File: config.mk
export PLATFORM = ihp-sg13g2
export DESIGN_NAME = em_skid_buffer_flat
export DESIGN_NICKNAME = d
export VERILOG_FILES = /design/src/rtl/em_skid_buffer_if.sv /design/src/rtl/em_skid_buffer.sv /design/src/flat_wrapper.sv
export SDC_FILE = /design/constraint.sdc
export NUM_CORES = 1
export LEC_CHECK = 0
export BUFFER_PORTS_ARGS = -buffer_cell sg13g2_buf_1
export CAP_MARGIN = 20
export CELL_PAD_IN_SITES_DETAIL_PLACEMENT = 1
export CELL_PAD_IN_SITES_GLOBAL_PLACEMENT = 1
export CORE_ASPECT_RATIO = 1.1
export CORE_MARGIN = 24
export CORE_UTILIZATION = 46
export DETAILED_ROUTE_END_ITERATION = 6
export HOLD_SLACK_MARGIN = 0.05
export PLACE_DENSITY = 0.95
export REMOVE_ABC_BUFFERS = 1
export SYNTH_ARGS = -nofsm -noshare
export SYNTH_HDL_FRONTEND = slang
export SYNTH_SLANG_ARGS = --single-unit
export TNS_END_PERCENT = 1
File: constraint.sdc
create_clock -name clk -period 3.9 [get_ports clk]
set_clock_uncertainty 0.2 [all_clocks]
set_input_delay 0.78 -clock clk [delete_from_list [all_inputs] [get_ports clk]]
set_output_delay 0.78 -clock clk [all_outputs]
set_load 0.02 [all_outputs]
File: src/rtl/em_skid_buffer_if.sv
// Execute->Memory handshake bundle for em_skid_buffer.
// Handshake rule: a transfer happens on a rising clk edge exactly when
// valid and ready are both high in that cycle; valid never waits on ready,
// and a producer holding valid keeps its payload stable until the transfer.
// The slave modport is the buffer; the master modport is the surroundings
// (Execute stage, hazard unit and Memory stage together).
interface em_skid_buffer_if #(
  parameter int CTRL_W = 8,
  parameter int DATA_W = 16,
  parameter int ADDR_W = 3,
  parameter int CNT_W  = 16
);
  // upstream (Execute) side
  logic              in_valid;
  logic              in_ready;
  logic [CTRL_W-1:0] controlSignals_in;
  logic [DATA_W-1:0] ALUData_in;
  logic [DATA_W-1:0] ReadData2_in;
  logic [ADDR_W-1:0] WriteAdd_in;
  // hazard unit
  logic              flush;
  // downstream (Memory) side
  logic              out_valid;
  logic              out_ready;
  logic [CTRL_W-1:0] controlSignals_out;
  logic [DATA_W-1:0] ALUData_out;
  logic [DATA_W-1:0] ReadData2_out;
  logic [ADDR_W-1:0] WriteAdd_out;
  // observability
  logic [CNT_W-1:0]  stall_cycles;
  logic [1:0]        dbg_state;

  modport slave (
    input  in_valid, controlSignals_in, ALUData_in, ReadData2_in, WriteAdd_in,
    input  flush, out_ready,
    output in_ready, out_valid, controlSignals_out, ALUData_out,
    output ReadData2_out, WriteAdd_out, stall_cycles, dbg_state
  );

  modport master (
    output in_valid, controlSignals_in, ALUData_in, ReadData2_in, WriteAdd_in,
    output flush, out_ready,
    input  in_ready, out_valid, controlSignals_out, ALUData_out,
    input  ReadData2_out, WriteAdd_out, stall_cycles, dbg_state
  );
endinterface

File: src/rtl/em_skid_buffer.sv
// Execute->Memory pipeline register with a 2-entry skid (main + skid).
// The main entry always drives the outputs; the skid entry catches the one
// instruction that arrives while Memory is stalled, so in_ready can be a
// pure register output and no instruction is ever dropped or duplicated.
// State is the pair {main_v, skid_v}: EMPTY=00, ONE=10, TWO=11, exposed on
// dbg_state.
// Optional build macro EM_BUF_STALL_CNT_EN: when defined, stall_cycles counts
// cycles with out_valid=1 and out_ready=0 (saturating, cleared by rst only);
// when undefined, stall_cycles is tied to zero.
module em_skid_buffer #(
  parameter int CTRL_W = 8,
  parameter int DATA_W = 16,
  parameter int ADDR_W = 3,
  parameter int CNT_W  = 16
) (
  input logic              clk,
  input logic              rst,
  em_skid_buffer_if.slave  bus
);

  localparam int PAY_W = CTRL_W + 2 * DATA_W + ADDR_W;

  typedef enum logic [1:0] {
    EMPTY = 2'b00,
    ONE   = 2'b10,
    TWO   = 2'b11
  } state_t;

  state_t            state_q;
  state_t            state_d;
  logic [PAY_W-1:0]  main_q;
  logic [PAY_W-1:0]  skid_q;
  logic [PAY_W-1:0]  in_pay;
  logic [CTRL_W-1:0] main_ctrl;
  logic              main_v;
  logic              skid_v;
  logic              acc;
  logic              dep;
  logic              main_ld_in;
  logic              main_ld_skid;
  logic              skid_ld;

  // The valid bits are the state encoding itself.
  assign main_v = state_q[1];
  assign skid_v = state_q[0];

  assign in_pay = {bus.controlSignals_in, bus.ALUData_in,
                   bus.ReadData2_in, bus.WriteAdd_in};

  // in_ready depends only on registered state and rst, never on out_ready.
  assign bus.in_ready  = ~skid_v & ~rst;
  assign bus.out_valid = main_v;
  assign acc           = bus.in_valid & bus.in_ready;
  assign dep           = main_v & bus.out_ready;

  // Next state and payload load enables; flush empties both entries and
  // drops any instruction accepted in the same cycle.
  always_comb begin
    state_d      = state_q;
    main_ld_in   = 1'b0;
    main_ld_skid = 1'b0;
    skid_ld      = 1'b0;
    if (bus.flush) begin
      state_d = EMPTY;
    end else begin
      case (state_q)
        EMPTY: begin
          if (acc) begin
            main_ld_in = 1'b1;
            state_d    = ONE;
          end
        end
        ONE: begin
          if (acc && dep) begin
            main_ld_in = 1'b1;
          end else if (acc) begin
            skid_ld = 1'b1;
            state_d = TWO;
          end else if (dep) begin
            state_d = EMPTY;
          end
        end
        TWO: begin
          // skid is always the younger entry, so it moves up on departure
          if (dep) begin
            main_ld_skid = 1'b1;
            state_d      = ONE;
          end
        end
        default: begin
          state_d = EMPTY;
        end
      endcase
    end
  end

  // State register; rst wins over flush and everything else.
  always_ff @(posedge clk) begin
    if (rst) begin
      state_q <= EMPTY;
    end else begin
      state_q <= state_d;
    end
  end

  // Payload registers load only on accept/refill events and otherwise hold.
  always_ff @(posedge clk) begin
    if (rst) begin
      main_q <= '0;
      skid_q <= '0;
    end else begin
      if (main_ld_in) begin
        main_q <= in_pay;
      end else if (main_ld_skid) begin
        main_q <= skid_q;
      end
      if (skid_ld) begin
        skid_q <= in_pay;
      end
    end
  end

  assign {main_ctrl, bus.ALUData_out, bus.ReadData2_out, bus.WriteAdd_out} = main_q;

  // A bubble must not carry any write or memory enable downstream.
  assign bus.controlSignals_out = main_v ? main_ctrl : '0;

  assign bus.dbg_state = state_q;

`ifdef EM_BUF_STALL_CNT_EN
  logic [CNT_W-1:0] stall_q;

  // Count back-pressured cycles, saturating; flush deliberately leaves it.
  always_ff @(posedge clk) begin
    if (rst) begin
      stall_q <= '0;
    end else if (main_v && !bus.out_ready && !(&stall_q)) begin
      stall_q <= stall_q + 1'b1;
    end
  end

  assign bus.stall_cycles = stall_q;
`else
  assign bus.stall_cycles = {CNT_W{1'b0}};
`endif

endmodule

File: src/flat_wrapper.sv
// flat-port wrapper written by rule: the top's interface ports become plain ports
module em_skid_buffer_flat 
#(
  parameter int CTRL_W = 8,
  parameter int DATA_W = 16,
  parameter int ADDR_W = 3,
  parameter int CNT_W  = 16
)
  (clk, rst, bus_in_valid, bus_controlSignals_in, bus_ALUData_in, bus_ReadData2_in, bus_WriteAdd_in, bus_flush, bus_out_ready, bus_in_ready, bus_out_valid, bus_controlSignals_out, bus_ALUData_out, bus_ReadData2_out, bus_WriteAdd_out, bus_stall_cycles, bus_dbg_state);
  em_skid_buffer_if #(.CTRL_W(CTRL_W), .DATA_W(DATA_W), .ADDR_W(ADDR_W), .CNT_W(CNT_W)) bus_i ();
  input logic clk;
  input logic rst;
  input wire logic [$bits(bus_i.in_valid)-1:0] bus_in_valid;
  input wire logic [$bits(bus_i.controlSignals_in)-1:0] bus_controlSignals_in;
  input wire logic [$bits(bus_i.ALUData_in)-1:0] bus_ALUData_in;
  input wire logic [$bits(bus_i.ReadData2_in)-1:0] bus_ReadData2_in;
  input wire logic [$bits(bus_i.WriteAdd_in)-1:0] bus_WriteAdd_in;
  input wire logic [$bits(bus_i.flush)-1:0] bus_flush;
  input wire logic [$bits(bus_i.out_ready)-1:0] bus_out_ready;
  output wire logic [$bits(bus_i.in_ready)-1:0] bus_in_ready;
  output wire logic [$bits(bus_i.out_valid)-1:0] bus_out_valid;
  output wire logic [$bits(bus_i.controlSignals_out)-1:0] bus_controlSignals_out;
  output wire logic [$bits(bus_i.ALUData_out)-1:0] bus_ALUData_out;
  output wire logic [$bits(bus_i.ReadData2_out)-1:0] bus_ReadData2_out;
  output wire logic [$bits(bus_i.WriteAdd_out)-1:0] bus_WriteAdd_out;
  output wire logic [$bits(bus_i.stall_cycles)-1:0] bus_stall_cycles;
  output wire logic [$bits(bus_i.dbg_state)-1:0] bus_dbg_state;
  assign bus_i.in_valid = bus_in_valid;
  assign bus_i.controlSignals_in = bus_controlSignals_in;
  assign bus_i.ALUData_in = bus_ALUData_in;
  assign bus_i.ReadData2_in = bus_ReadData2_in;
  assign bus_i.WriteAdd_in = bus_WriteAdd_in;
  assign bus_i.flush = bus_flush;
  assign bus_i.out_ready = bus_out_ready;
  assign bus_in_ready = bus_i.in_ready;
  assign bus_out_valid = bus_i.out_valid;
  assign bus_controlSignals_out = bus_i.controlSignals_out;
  assign bus_ALUData_out = bus_i.ALUData_out;
  assign bus_ReadData2_out = bus_i.ReadData2_out;
  assign bus_WriteAdd_out = bus_i.WriteAdd_out;
  assign bus_stall_cycles = bus_i.stall_cycles;
  assign bus_dbg_state = bus_i.dbg_state;
  em_skid_buffer #(.CTRL_W(CTRL_W), .DATA_W(DATA_W), .ADDR_W(ADDR_W), .CNT_W(CNT_W)) u_core (.clk(clk), .rst(rst), .bus(bus_i));
endmodule
==> summary by stage, run 1 <==
Synthesis
The number of instances in the synthesized netlist is 509. Synthesis instantiated 20 different standard cells from the library. Yosys attributes the largest share of cell area to sg13g2_dfrbpq_1, sg13g2_a21oi_1, sg13g2_nand2_1. The number of warning messages in the yosys log is 1. In this run the cell area of the synthesized design comes to 0.00819 mm2. Each instance of the synthesized netlist takes up on average 16.1 um2. In the synthesized netlist the dominant register cell turns out to be sg13g2_dfrbpq_1.

The proportion of netlist area held by the largest area contributor is 52.6%. After synthesis the netlist holds a flip-flop and latch count of 88. By count the netlist is led by sg13g2_a21oi_1, sg13g2_nand2_1, sg13g2_dfrbpq_1. Summed over all instances, the cell type with the most area after synthesis is sg13g2_dfrbpq_1. After synthesis, flip-flops and latches occupy 52.6% of the total area.

Floorplan
The number of core rows is 36. Tap insertion was completed with 0 tapcells. The die is 175 um wide. The floorplan step set the die height to 188 um. The number of top-level pins is 111.

Once the floorplan was initialized, standard cells occupied 47.3% of the core. The area of the die is 0.0329 mm2. The area of the core is 0.0173 mm2.

Worst setup path
The sort of element at the end of the critical path is an output pin. The sum of buffers and inverters on the critical path is 3. Walking the worst path, the cells encountered are buf_1 -> buf_1 -> nor2_1 -> buf_1. At the worst endpoint, the arrival time is 1.44 ns. The setup check on the worst reg-to-reg path leaves a slack of 2.04 ns. The highest net fanout along the worst path is 8. Grouping stages by cell kind, the critical path spends the most delay in buffers and inverters.

Among all stages on the critical path, the largest delay is contributed by sg13g2_buf_1. STA puts the critical path data required time at 2.92 ns. On the worst path, the slowest cell contributes a delay of 0.24 ns. The kind of start point of the critical path is a primary input.

The start-to-end type of the worst setup path is in -> out. Among the stages of the critical path, the cell type that occurs most often is sg13g2_buf_1.

STA
Setup violations remaining at the end of the flow were counted as 0. The worst hold-check slack is 0.0879 ns. Setup repair after global routing left no endpoint under its margin. The hold violation count in the final report is 0. The part of the cycle the worst path needs is 62.0%. The final worst slack is 1.48 ns. Static timing analysis puts the maximum clock frequency at 414 MHz.

Headroom to the max-slew limit came out at 87.2%. The final-report max-slew violation count is 0. Summed over all failing endpoints, the final setup total negative slack is 0 ns. The slew of the pin with the lowest slew margin is 0.320 ns.

The worst path in the final design needs a cycle of 2.42 ns, including I/O delays and setup. The number of max-fanout violations in the final report is 1.

Final layout
The finished cells cover 0.00969 mm2. The area growth from synthesis to layout is 18.3%. Summing all flip-flop and latch instances after layout gives 0.00431 mm2. The share of cells above drive strength 1 is 14.5%.

The multi-input combinational cell area is 0.00313 mm2. The final non-filler cell total is 692. The count of filler cells inserted in the layout is 1,231. The repair_antennas step left the layout with diodes totalling 0.

The net count of the finished layout is 734.

Run status
The flow ran to the end, but the final reports show violations. The checks that failed: fanout limit.

Route
In the routed design, unresolved DRC markers number 0. For this block, wires on Metal2 add up to 10.5 mm. Summed over all layers, the routed wires come to 19.1 mm. In the detailed route, the total length drawn on Metal4 is 505 um. For this block, the initial DRC count from the detailed router was 159.

The detail route stage leaves a number of antenna-violating nets equal to 0. The uppermost layer routed is Metal4. The iteration count of the initial detailed-routing pass is 4. In the routed layout, each cell is associated on average with a via count of 5.49. The total number of vias is 3,799. After detailed routing, the average wire length per cell comes to 27.7 um. Wire segments on Metal3 add up to 8.11 mm in the final route.

Placed design
At the end of routability-driven placement, the weighted congestion stood at 0.537. Once detailed placement completed, the half-perimeter wirelength came to 15.4 mm. Prior to clock tree synthesis, the placed netlist has a worst setup slack of 1.22 ns. The count of port buffers added during placement is 94. The placed instance count is 667. After detailed placement, the total cell area comes to 0.00926 mm2.

Clocking
The library cell used as clock root buffer is sg13g2_buf_4. The clock passes through at most 2 buffers. TritonCTS built the clock tree. In this run the post-CTS setup repair buffer count came out at 0. In this run, post-CTS repair resized a total of 0 instances. The number of buffers added to fix hold violations after cts is 0.

The clock latency of the later-clocked register in the worst-skew pair is 0.34 ns. The total CTS buffers is 17. The clock net in this run drives a total of 88 sinks. Clock-pin slew was measured on the worst setup and hold paths at 0.03 ns. The H-tree depth reported by CTS is 4.

Global routing
Entering global routing, the biggest net connects 17 pins. The first global-routing pass estimated 29.8 mm of wire. The number of antenna violations at the first check in global routing is 0. The via count of the first global-routing pass came to 4,097. The remaining global-route overflow is 0.

The total global routing track utilization is 8.03%.

Run
Max-cap violations in this run came to 0.

Min path
In this run the worst hold path is classified as reg -> reg.

Power
The standby leakage power is 0.439 uW. The total power per unit cell area is 198 mW/mm2. The largest vdd supply drop is 2590 uV.
metrics by stage:
stage | util (%) | total power [uW]
finish | 56.0 | 1920
floorplan | - | 1330
global placement | 53.5 | 1380
CTS | 56.0 | 1930
detailed placement | 53.5 | 1380
global route | 56.0 | 1990
layer usage:
metal / global-route usage (%) / vias to the layer above
Metal5: 0 / -
Metal4: 0 / 0
Metal3: 12.0 / 87
Metal2: 21.1 / 1733
Metal1: - / 1979
worst min-delay path, stage by stage (launching register included):
cell	delay, ns
sg13g2_dfrbpq_1	0.18
sg13g2_nand2_1	0.03
sg13g2_a21oi_1	0.05
power breakdown:
group | switching, uW | total, uW | internal, uW
clock network | 232 | 548 | 316
logic | 85.5 | 116 | 30.7
registers | 8.00 | 1260 | 1250
flip-flops by register name (all words and copies together) (netlist names):
| signal | flops |
|---|---|
| u_core.skid_q | 43 |
| u_core.bus.dbg_state | 2 |
| u_core.main_q | 43 |
kinds of logic after synthesis:
family	count (synthesis)	share of synthesized area (%)
other	2	0.177
flip-flops	88	52.6
AO/OA/AOI/OAI	174	21.9
buffers and inverters	91	9.01
AND/OR/NAND/NOR	154	16.3
area by class of cell:
cell class	instances	share of cell area [%]
flip-flops and latches	88	44.5
multi-input cells	328	32.3
repair buffers	145	10.9
tie cells	104	7.79
clock buffers	17	4.04
clock inverters	8	0.449
inverters	2	0.112
cell usage in the layout, fill, tap and decap left out, drive strengths merged:
cell type | netlist | routed
nor2 | 4 | 4
buf | 89 | 162
inv | 2 | 10
or2 | 1 | 1
a21oi | 129 | 129
and2 | 8 | 8
nor2b | 3 | 3
tielo | 1 | 16
dfrbpq | 88 | 88
tiehi | 1 | 88
nand2 | 129 | 129
nand3 | 2 | 2
nand2b | 4 | 4
o21ai | 45 | 45
nor4 | 3 | 3
worst paths after layout:
check | to | from | depth (start not counted)
worst min-delay path | u_core.main_q[1] | u_core.main_q[1] | 2
worst min register to register | u_core.main_q[1] | u_core.main_q[1] | 2
worst max-delay path | bus_in_ready | rst | 4
worst max register to register | u_core.main_q[30] | u_core.bus.dbg_state[1] | 8
Note: power is estimated with default switching activity, not from simulation.
==> run 2: changes to the inputs <==
--- a/config.mk
+++ b/config.mk
@@ -11,10 +11,10 @@
 export CELL_PAD_IN_SITES_GLOBAL_PLACEMENT = 1
 export CORE_ASPECT_RATIO = 1.1
 export CORE_MARGIN = 24
-export CORE_UTILIZATION = 46
+export CORE_UTILIZATION = 43
 export DETAILED_ROUTE_END_ITERATION = 6
 export HOLD_SLACK_MARGIN = 0.05
-export PLACE_DENSITY = 0.95
+export PLACE_DENSITY = 0.94
 export REMOVE_ABC_BUFFERS = 1
 export SYNTH_ARGS = -nofsm -noshare
 export SYNTH_HDL_FRONTEND = slang
==> constraint.sdc (replaced) <==
create_clock -name clk -period 2.55 [get_ports clk]
set_clock_uncertainty 0.2 [all_clocks]
set_input_delay 0.51 -clock clk [delete_from_list [all_inputs] [get_ports clk]]
set_output_delay 0.51 -clock clk [all_outputs]
set_load 0.02 [all_outputs]
==> summary by stage, run 2 (synthesis gave the netlist of run 1 again) <==
Run status
The flow ran to the end, but the final reports show violations. The checks that failed: fanout limit.

Global routing
The number of antenna violations at the first check in global routing was 0 (unchanged). The wire length of the first global-routing pass is 31.2 mm (+4.8%). The via count of the first global-routing pass is 4,241 (+3.5%). The remaining global-route overflow is 0 (unchanged). The largest net degree at the start of global routing is 17 (unchanged). The total global routing track utilization is 8.19% (+0.16 points).

Clocking
The H-tree depth reported by CTS came to 4 (unchanged). The maximum root-to-sink buffer count came to 2 (unchanged). The number of buffers added to fix hold violations after cts is 0 (unchanged). The total CTS buffers is 17 (unchanged). The post-cts sizing count is 0 (unchanged). The clock edge transition at the registers on the reported setup and hold paths is 0.03 ns (about the same). CTS placed an instance of sg13g2_buf_8 at the clock tree root. The clock latency of the later-clocked register in the worst-skew pair is 0.29 ns (-0.05 ns). The CTS sink count is 88 (unchanged). The post-CTS setup buffer count is 0 (unchanged).

TritonCTS built the clock tree.

STA
Timing would allow up to 547 MHz. The smallest clock period supported by the final layout is computed as 1.83 ns. The part of the cycle the worst path needs is 71.7%. The final worst slack is 0.722 ns (-0.762 ns). The worst slew slack as a fraction of its limit was 83.7% (-3.5 points).

The slew of the pin with the lowest slew margin is 0.409 ns (+0.0885 ns). Setup repair after global routing left no endpoint under its margin. The number of max-fanout violations in the final report is 1 (unchanged). The hold violation count in the final report came to 0 (unchanged). The final setup violation count is 0 (unchanged). The final-report max-slew violation count is 0 (unchanged).

Floorplan
The area of the core is 0.0184 mm2 (+6.3%). The effective utilization at floorplan is 44.5% (-2.8 points). The area of the die is 0.0346 mm2 (+5.1%). The number of top-level pins is 111 (unchanged). The vertical die dimension is 193 um (+2.6%). The number of core rows is 37 (+2.8%). The number of tapcells is 0 (unchanged). The die outline width is 180 um (+2.5%).

Worst setup path
The required time of the worst setup path came to 2.52 ns (-0.40 ns). The sum of buffers and inverters on the critical path is 3 (unchanged). The worst reg-to-reg setup slack came to 0.84 ns (-1.20 ns). In this design, the critical path's most frequently occurring cell is sg13g2_buf_1. Traced cell by cell, the critical path runs through buf_1 -> nor2_1 -> nand3_1 -> buf_2 -> buf_1 -> o21ai_1 -> a21oi_1. The largest stage delay on the critical path is 0.34 ns (+0.10 ns). The sort of element at the end of the critical path is a flip-flop. The start-to-end type of the worst setup path is in -> reg. The arrival time of data at the critical path endpoint is 1.80 ns (+0.36 ns). The highest net fanout along the worst path is 8 (unchanged).

The kind of start point of the critical path is a primary input. The cell with the largest stage delay on the worst path is sg13g2_nand3_1. Among cell families on the critical path, the largest total delay comes from buffers and inverters.

Route
The average wire length per cell after detail routing is 29.6 um (+6.9%). The total wire length is 20.5 mm (+7.3%). The remaining routing DRC violations was 0 (unchanged). The number of vias per cell is 5.69 (+3.7%).

The number of antenna-violating nets in the routed design is 0 (unchanged). The iteration count of the initial detailed-routing pass is 4 (unchanged). The violation count after the first detailed-routing iteration is 218 (+37%). The total number of vias is 3,958 (+4.2%).

Min path
The type of the tightest min-delay check is reg -> reg.

Run
The number of max-capacitance violations reported was 0 (unchanged).

Final layout
The net count reported at finish was 737 (+0.41%). Relative to the synthesized area, the layout overhead comes to 23.1%. The post-layout instance area is 0.0101 mm2 (+4.1%). In the layout the commonest cells are sg13g2_buf_1, sg13g2_nand2_1, sg13g2_a21oi_1.

The area occupied by registers is 0.00431 mm2 (unchanged). The commonest non-fill, non-tap cell in the layout is sg13g2_buf_1. The count of filler cells inserted in the layout is 1,294 (+5.1%). The share of cells above drive strength 1 came to 15.7% (+1.2 points).

The multi-input combinational cell area came to 0.00313 mm2 (unchanged). The number of inserted diodes was 0 (unchanged).

Placed design
The pre-CTS setup slack was 0.549 ns (-0.673 ns). The placer congestion estimate is 0.523 (-2.7%). The post-placement cell area is 0.00930 mm2 (+0.41%). The sum of net half-perimeters after detailed placement is 15.9 mm (+3.2%). The count of port buffers added during placement is 94 (unchanged).

Power
The post-layout total power is 3500 uW (+82%). The standby leakage power came to 0.491 uW (+12%). The total power per unit cell area was 346 mW/mm2 (+75%). The largest vdd supply drop is 6110 uV (+140%).
-- run 2: path summary, 6_finish.rpt --
path | start | endpoint | depth (start not counted)
worst max-delay path | rst | u_core.main_q[28] | 7
worst min-delay path | u_core.main_q[37] | u_core.main_q[37] | 2
worst max register to register | u_core.bus.dbg_state[0] | u_core.main_q[28] | 6
worst min register to register | u_core.main_q[37] | u_core.main_q[37] | 2
-- run 2: worst min-delay path, stage by stage, from the launching register on --
cell,delay (ns)
sg13g2_dfrbpq_1,0.17
sg13g2_nand2_1,0.03
sg13g2_a21oi_1,0.05
-- run 2: final cells by class --
type                       instances  share of cell area, %
clock buffer                      17                   7.43
clock inverter                     8                  0.432
sequential                        88                   42.7
tie                              104                   7.48
timing repair buffer             148                   10.8
multi-input combinational        328                   31.0
inverter                           2                  0.108
-- run 2: power by group --
part / switching (uW) / internal, uW
registers: 12.8 / 1910
logic: 132 / 47.2
clock network: 441 / 948
-- run 2: routing by layer --
| metal | up-vias | part of all wire [%] | wire length (um) | GRT usage [%] |
|---|---|---|---|---|
| Metal5 | - | 0 | 0 | 0 |
| Metal2 | 1858 | 55 | 11300 | 21.8 |
| Metal4 | 0 | 3.5 | 714 | 0.0786 |
| Metal3 | 118 | 41 | 8520 | 12.0 |
| Metal1 | 1982 | - | - | - |
-- run 2: per-stage QoR --
step	hold WS (ns)	utilization (%)	cells	setup TNS, ns
after floorplan	0.0692	-	522	-11.14
after global placement	0.0744	50.5	670	0
after detailed placement	0.0846	50.5	670	0
after CTS	0.0930	54.9	695	0
after global routing	0.104	54.9	695	0
final	0.0897	54.9	695	0
==> run 3: changes to the inputs <==
--- a/config.mk
+++ b/config.mk
@@ -5,16 +5,17 @@
 export SDC_FILE = /design/constraint.sdc
 export NUM_CORES = 1
 export LEC_CHECK = 0
+export ABC_AREA = 1
 export BUFFER_PORTS_ARGS = -buffer_cell sg13g2_buf_1
 export CAP_MARGIN = 20
 export CELL_PAD_IN_SITES_DETAIL_PLACEMENT = 1
 export CELL_PAD_IN_SITES_GLOBAL_PLACEMENT = 1
 export CORE_ASPECT_RATIO = 1.1
 export CORE_MARGIN = 24
-export CORE_UTILIZATION = 43
+export CORE_UTILIZATION = 44
 export DETAILED_ROUTE_END_ITERATION = 6
 export HOLD_SLACK_MARGIN = 0.05
-export PLACE_DENSITY = 0.94
+export PLACE_DENSITY = 0.95
 export REMOVE_ABC_BUFFERS = 1
 export SYNTH_ARGS = -nofsm -noshare
 export SYNTH_HDL_FRONTEND = slang
==> constraint.sdc (replaced) <==
create_clock -name clk -period 1.7 [get_ports clk]
set_clock_uncertainty 0.2 [all_clocks]
set_input_delay 0.34 -clock clk [delete_from_list [all_inputs] [get_ports clk]]
set_output_delay 0.34 -clock clk [all_outputs]
set_load 0.02 [all_outputs]
==> summary by stage, run 3 <==
Worst setup path
The required time of the worst setup path came to 1.67 ns (-0.85 ns). The highest net fanout along the worst path is 8 (unchanged). The dominant delay contributor by cell family on the critical path is buffers and inverters. The critical path goes through nor2b_2 -> nand3_1 -> buf_4 -> buf_4 -> buf_1 -> o21ai_1 -> a21oi_2. The start-to-end type of the worst setup path is reg -> reg. The sort of element at the end of the critical path is a flip-flop.

The cell with the largest stage delay on the worst path is sg13g2_dfrbpq_1. The arrival time of data at the critical path endpoint came to 1.56 ns (-0.24 ns). The sum of buffers and inverters on the critical path is 3 (unchanged). The largest stage delay on the critical path is 0.27 ns (-0.07 ns). STA classifies the critical path startpoint as a flip-flop.

In this design, the critical path's most frequently occurring cell is sg13g2_buf_4.

Placed design
The pre-CTS setup slack is 0.0568 ns (-0.493 ns). The post-placement cell area is 0.00994 mm2 (+6.9%). The sum of net half-perimeters after detailed placement is 15.8 mm (-0.70%). The count of port buffers added during placement is 94 (unchanged). The placer congestion estimate came to 0.520 (-0.42%).

Final layout
The number of inserted diodes was 0 (unchanged). The commonest non-fill, non-tap cell in the layout is sg13g2_buf_1. The library cells used most frequently in the layout, excluding fill and tap cells, are sg13g2_buf_1, sg13g2_inv_1, sg13g2_dfrbpq_1, sg13g2_tiehi, sg13g2_nor2_1.

The share of cells above drive strength 1 was 11.4% (-4.3 points). The area overhead of the layout relative to synthesis is 17.3%. The post-layout instance area is 0.0108 mm2 (+6.8%). The final cell utilization of the core was 53.1% (-1.8 points).

The net count reported at finish is 849 (+15%).

Global routing
The via count of the first global-routing pass was 4,478 (+5.6%). The wire length of the first global-routing pass was 31.4 mm (+0.46%). The total global routing track utilization came to 7.52% (-0.67 points). The largest net degree at the start of global routing came to 17 (unchanged). The number of antenna violations at the first check in global routing is 0 (unchanged). The remaining global-route overflow was 0 (unchanged).

STA
The setup TNS is 0 ns (unchanged). The final-report max-slew violation count is 0 (unchanged). Setup repair after global routing left no endpoint under its margin.

The hold violation count in the final report was 0 (unchanged). The final setup violation count was 0 (unchanged). The worst slew slack as a fraction of its limit is 90.8% (+7.1 points). The final worst slack was 0.109 ns (-0.613 ns). The post-route minimum period is 1.59 ns. The slew of the pin with the lowest slew margin is 0.231 ns (-0.178 ns). For this run, the top clock speed supported by timing is 629 MHz. Dividing the final minimum period by the clock period gives 93.6%. The number of max-fanout violations in the final report came to 1 (unchanged).

Route
The total number of vias is 4,078 (+3.0%). The number of vias per cell was 5.05 (-11%). The routed length on Metal3 is 8.63 mm (+1.2%). The violation count after the first detailed-routing iteration was 158 (-28%). The remaining routing DRC violations came to 0 (unchanged). The total wire length is 20.2 mm (-1.4%). The total routed wire length on the Metal2 layer was 11.4 mm (+0.79%). The Metal4 wire length came to 223 um (-69%). The iteration count of the initial detailed-routing pass is 4 (unchanged).

The average wire length per cell after detail routing is 25.1 um (-15%). The number of antenna-violating nets in the routed design is 0 (unchanged).

Synthesis
The mean post-synth cell area is 15.1 um2 (-6.0%). The number of distinct library cells after synthesis is 23 (+15%). The leading cell type by number of instances after synthesis is sg13g2_inv_1. The synthesized area is 0.00919 mm2 (+12%). After synthesis, the cell types taking the most area are sg13g2_dfrbpq_1, sg13g2_a21oi_2, sg13g2_nor2_1.

The flip-flop and latch count after synthesis is 88 (unchanged). The proportion of netlist area held by the largest area contributor is 46.9% (-5.7 points). The dominant cell type by area after synthesis is sg13g2_dfrbpq_1. The sequential-to-total area share from yosys stat is 46.9% (-5.7 points). The number of instances in the synthesized netlist is 607 (+19%). Sorting the synthesized cells by how often they occur yields sg13g2_inv_1, sg13g2_dfrbpq_1, sg13g2_nor2_1. The number of warning messages in the yosys log is 1 (unchanged). The most instantiated flip-flop cell in the synthesis netlist is sg13g2_dfrbpq_1.

Floorplan
The area of the die is 0.0371 mm2 (+7.1%). The number of tapcells came to 0 (unchanged). The number of core rows is 39 (+5.4%).

The effective utilization at floorplan came to 45.2% (+0.69 points). The vertical die dimension was 200 um (+3.5%). The area of the core came to 0.0203 mm2 (+10%). The number of top-level pins came to 111 (unchanged). The die outline width is 186 um (+3.4%).

Clocking
The TritonCTS clock tree is done. The maximum root-to-sink buffer count is 2 (unchanged). The post-cts sizing count is 0 (unchanged).

The H-tree depth reported by CTS came to 4 (unchanged). The clock edge transition at the registers on the reported setup and hold paths is 0.03 ns (about the same). The library cell used as clock root buffer is sg13g2_buf_8. The CTS sink count is 88 (unchanged). The clock latency of the later-clocked register in the worst-skew pair is 0.30 ns (about the same). The total CTS buffers is 17 (unchanged).

Run status
The flow ran to the end, but the final reports show violations. The final reports fail on fanout limit.

Power
The standby leakage power came to 0.558 uW (+14%). The total power per unit cell area is 484 mW/mm2 (+40%). The net switching component of the power came to 866 uW (+48%). The largest vdd supply drop was 8070 uV (+32%). The switching portion of total power came to 16.6% (-0.15 points). The fraction of power consumed by sequential logic is 54.9% (-0.2 points).

The combinational share of power is 5.0% (about the same). The internal power of the cells came to 4350 uW (+49%). The post-layout total power is 5210 uW (+49%).

The fraction of power consumed by the clock network is 40.1% (+0.4 points).

Min path
The type of the tightest min-delay check is in -> reg.

Run
The number of max-capacitance violations reported is 0 (unchanged).
[run 3: timing repair]
item,CTS,global route
setup buffers,0,1
hold buffers,2,0
hold endpoints to repair,2,0
endpoints found under the setup margin,0,2
[run 3: worst min-delay path: cells and delay by family]
family	cells	cell delay [ns]
buffers and inverters	1	0.07
AO/OA/AOI/OAI	2	0.13
[run 3: layout make-up]
cell class                 count  area, um2
fill                        1490       9530
sequential                    88       4310
multi-input combinational    322       3090
timing repair buffer         170       1300
tie                          104        755
clock buffer                  17        749
inverter                      98        535
clock inverter                 8       43.5
[run 3: cell families (layout without fill, tap and decap cells)]
logic type	count (synthesis)	in the layout	synth area share [%]
flops	88	88	46.9
compound gates	129	129	16.2
buf+inv	195	293	19.3
simple gates	193	193	17.4
other cells	2	104	0.158
[run 3: path summary, 6_finish.rpt]
path              slack [ns]                 to                     from  depth (start not counted)
hold / removal          0.07   u_core.skid_q[0]       bus_WriteAdd_in[0]                          3
setup reg to reg        0.11   u_core.skid_q[3]  u_core.bus.dbg_state[1]                          7
hold reg to reg         0.09  u_core.skid_q[42]        u_core.skid_q[42]                          2
setup / recovery        0.11   u_core.skid_q[3]  u_core.bus.dbg_state[1]                          7
[run 3: layer usage]
layer   part of all wire (%)  global-route usage (%)  up-vias
Metal5                     0                       0        -
Metal4                   1.1                   0.158        0
Metal3                    43                    11.1       27
Metal2                    56                    19.9     1807
Metal1                     -                       -     2244
[run 3: through the flow]
step / cells / hold slack [ns]
2_1_floorplan: 612 / 0.0703
3_3_place_gp: 779 / 0.0828
3_5_place_dp: 779 / 0.0886
4_1_cts: 806 / 0.0664
5_1_grt: 807 / 0.0628
6_report: 807 / 0.0731
[run 3: power groups by stage]
stage	registers, uW	logic, uW	clock network [uW]
after floorplan	2900	120	0
after global placement	2890	237	0
after detailed placement	2890	247	0
after CTS	2860	254	2130
after global routing	2860	291	2210
final	2860	258	2090
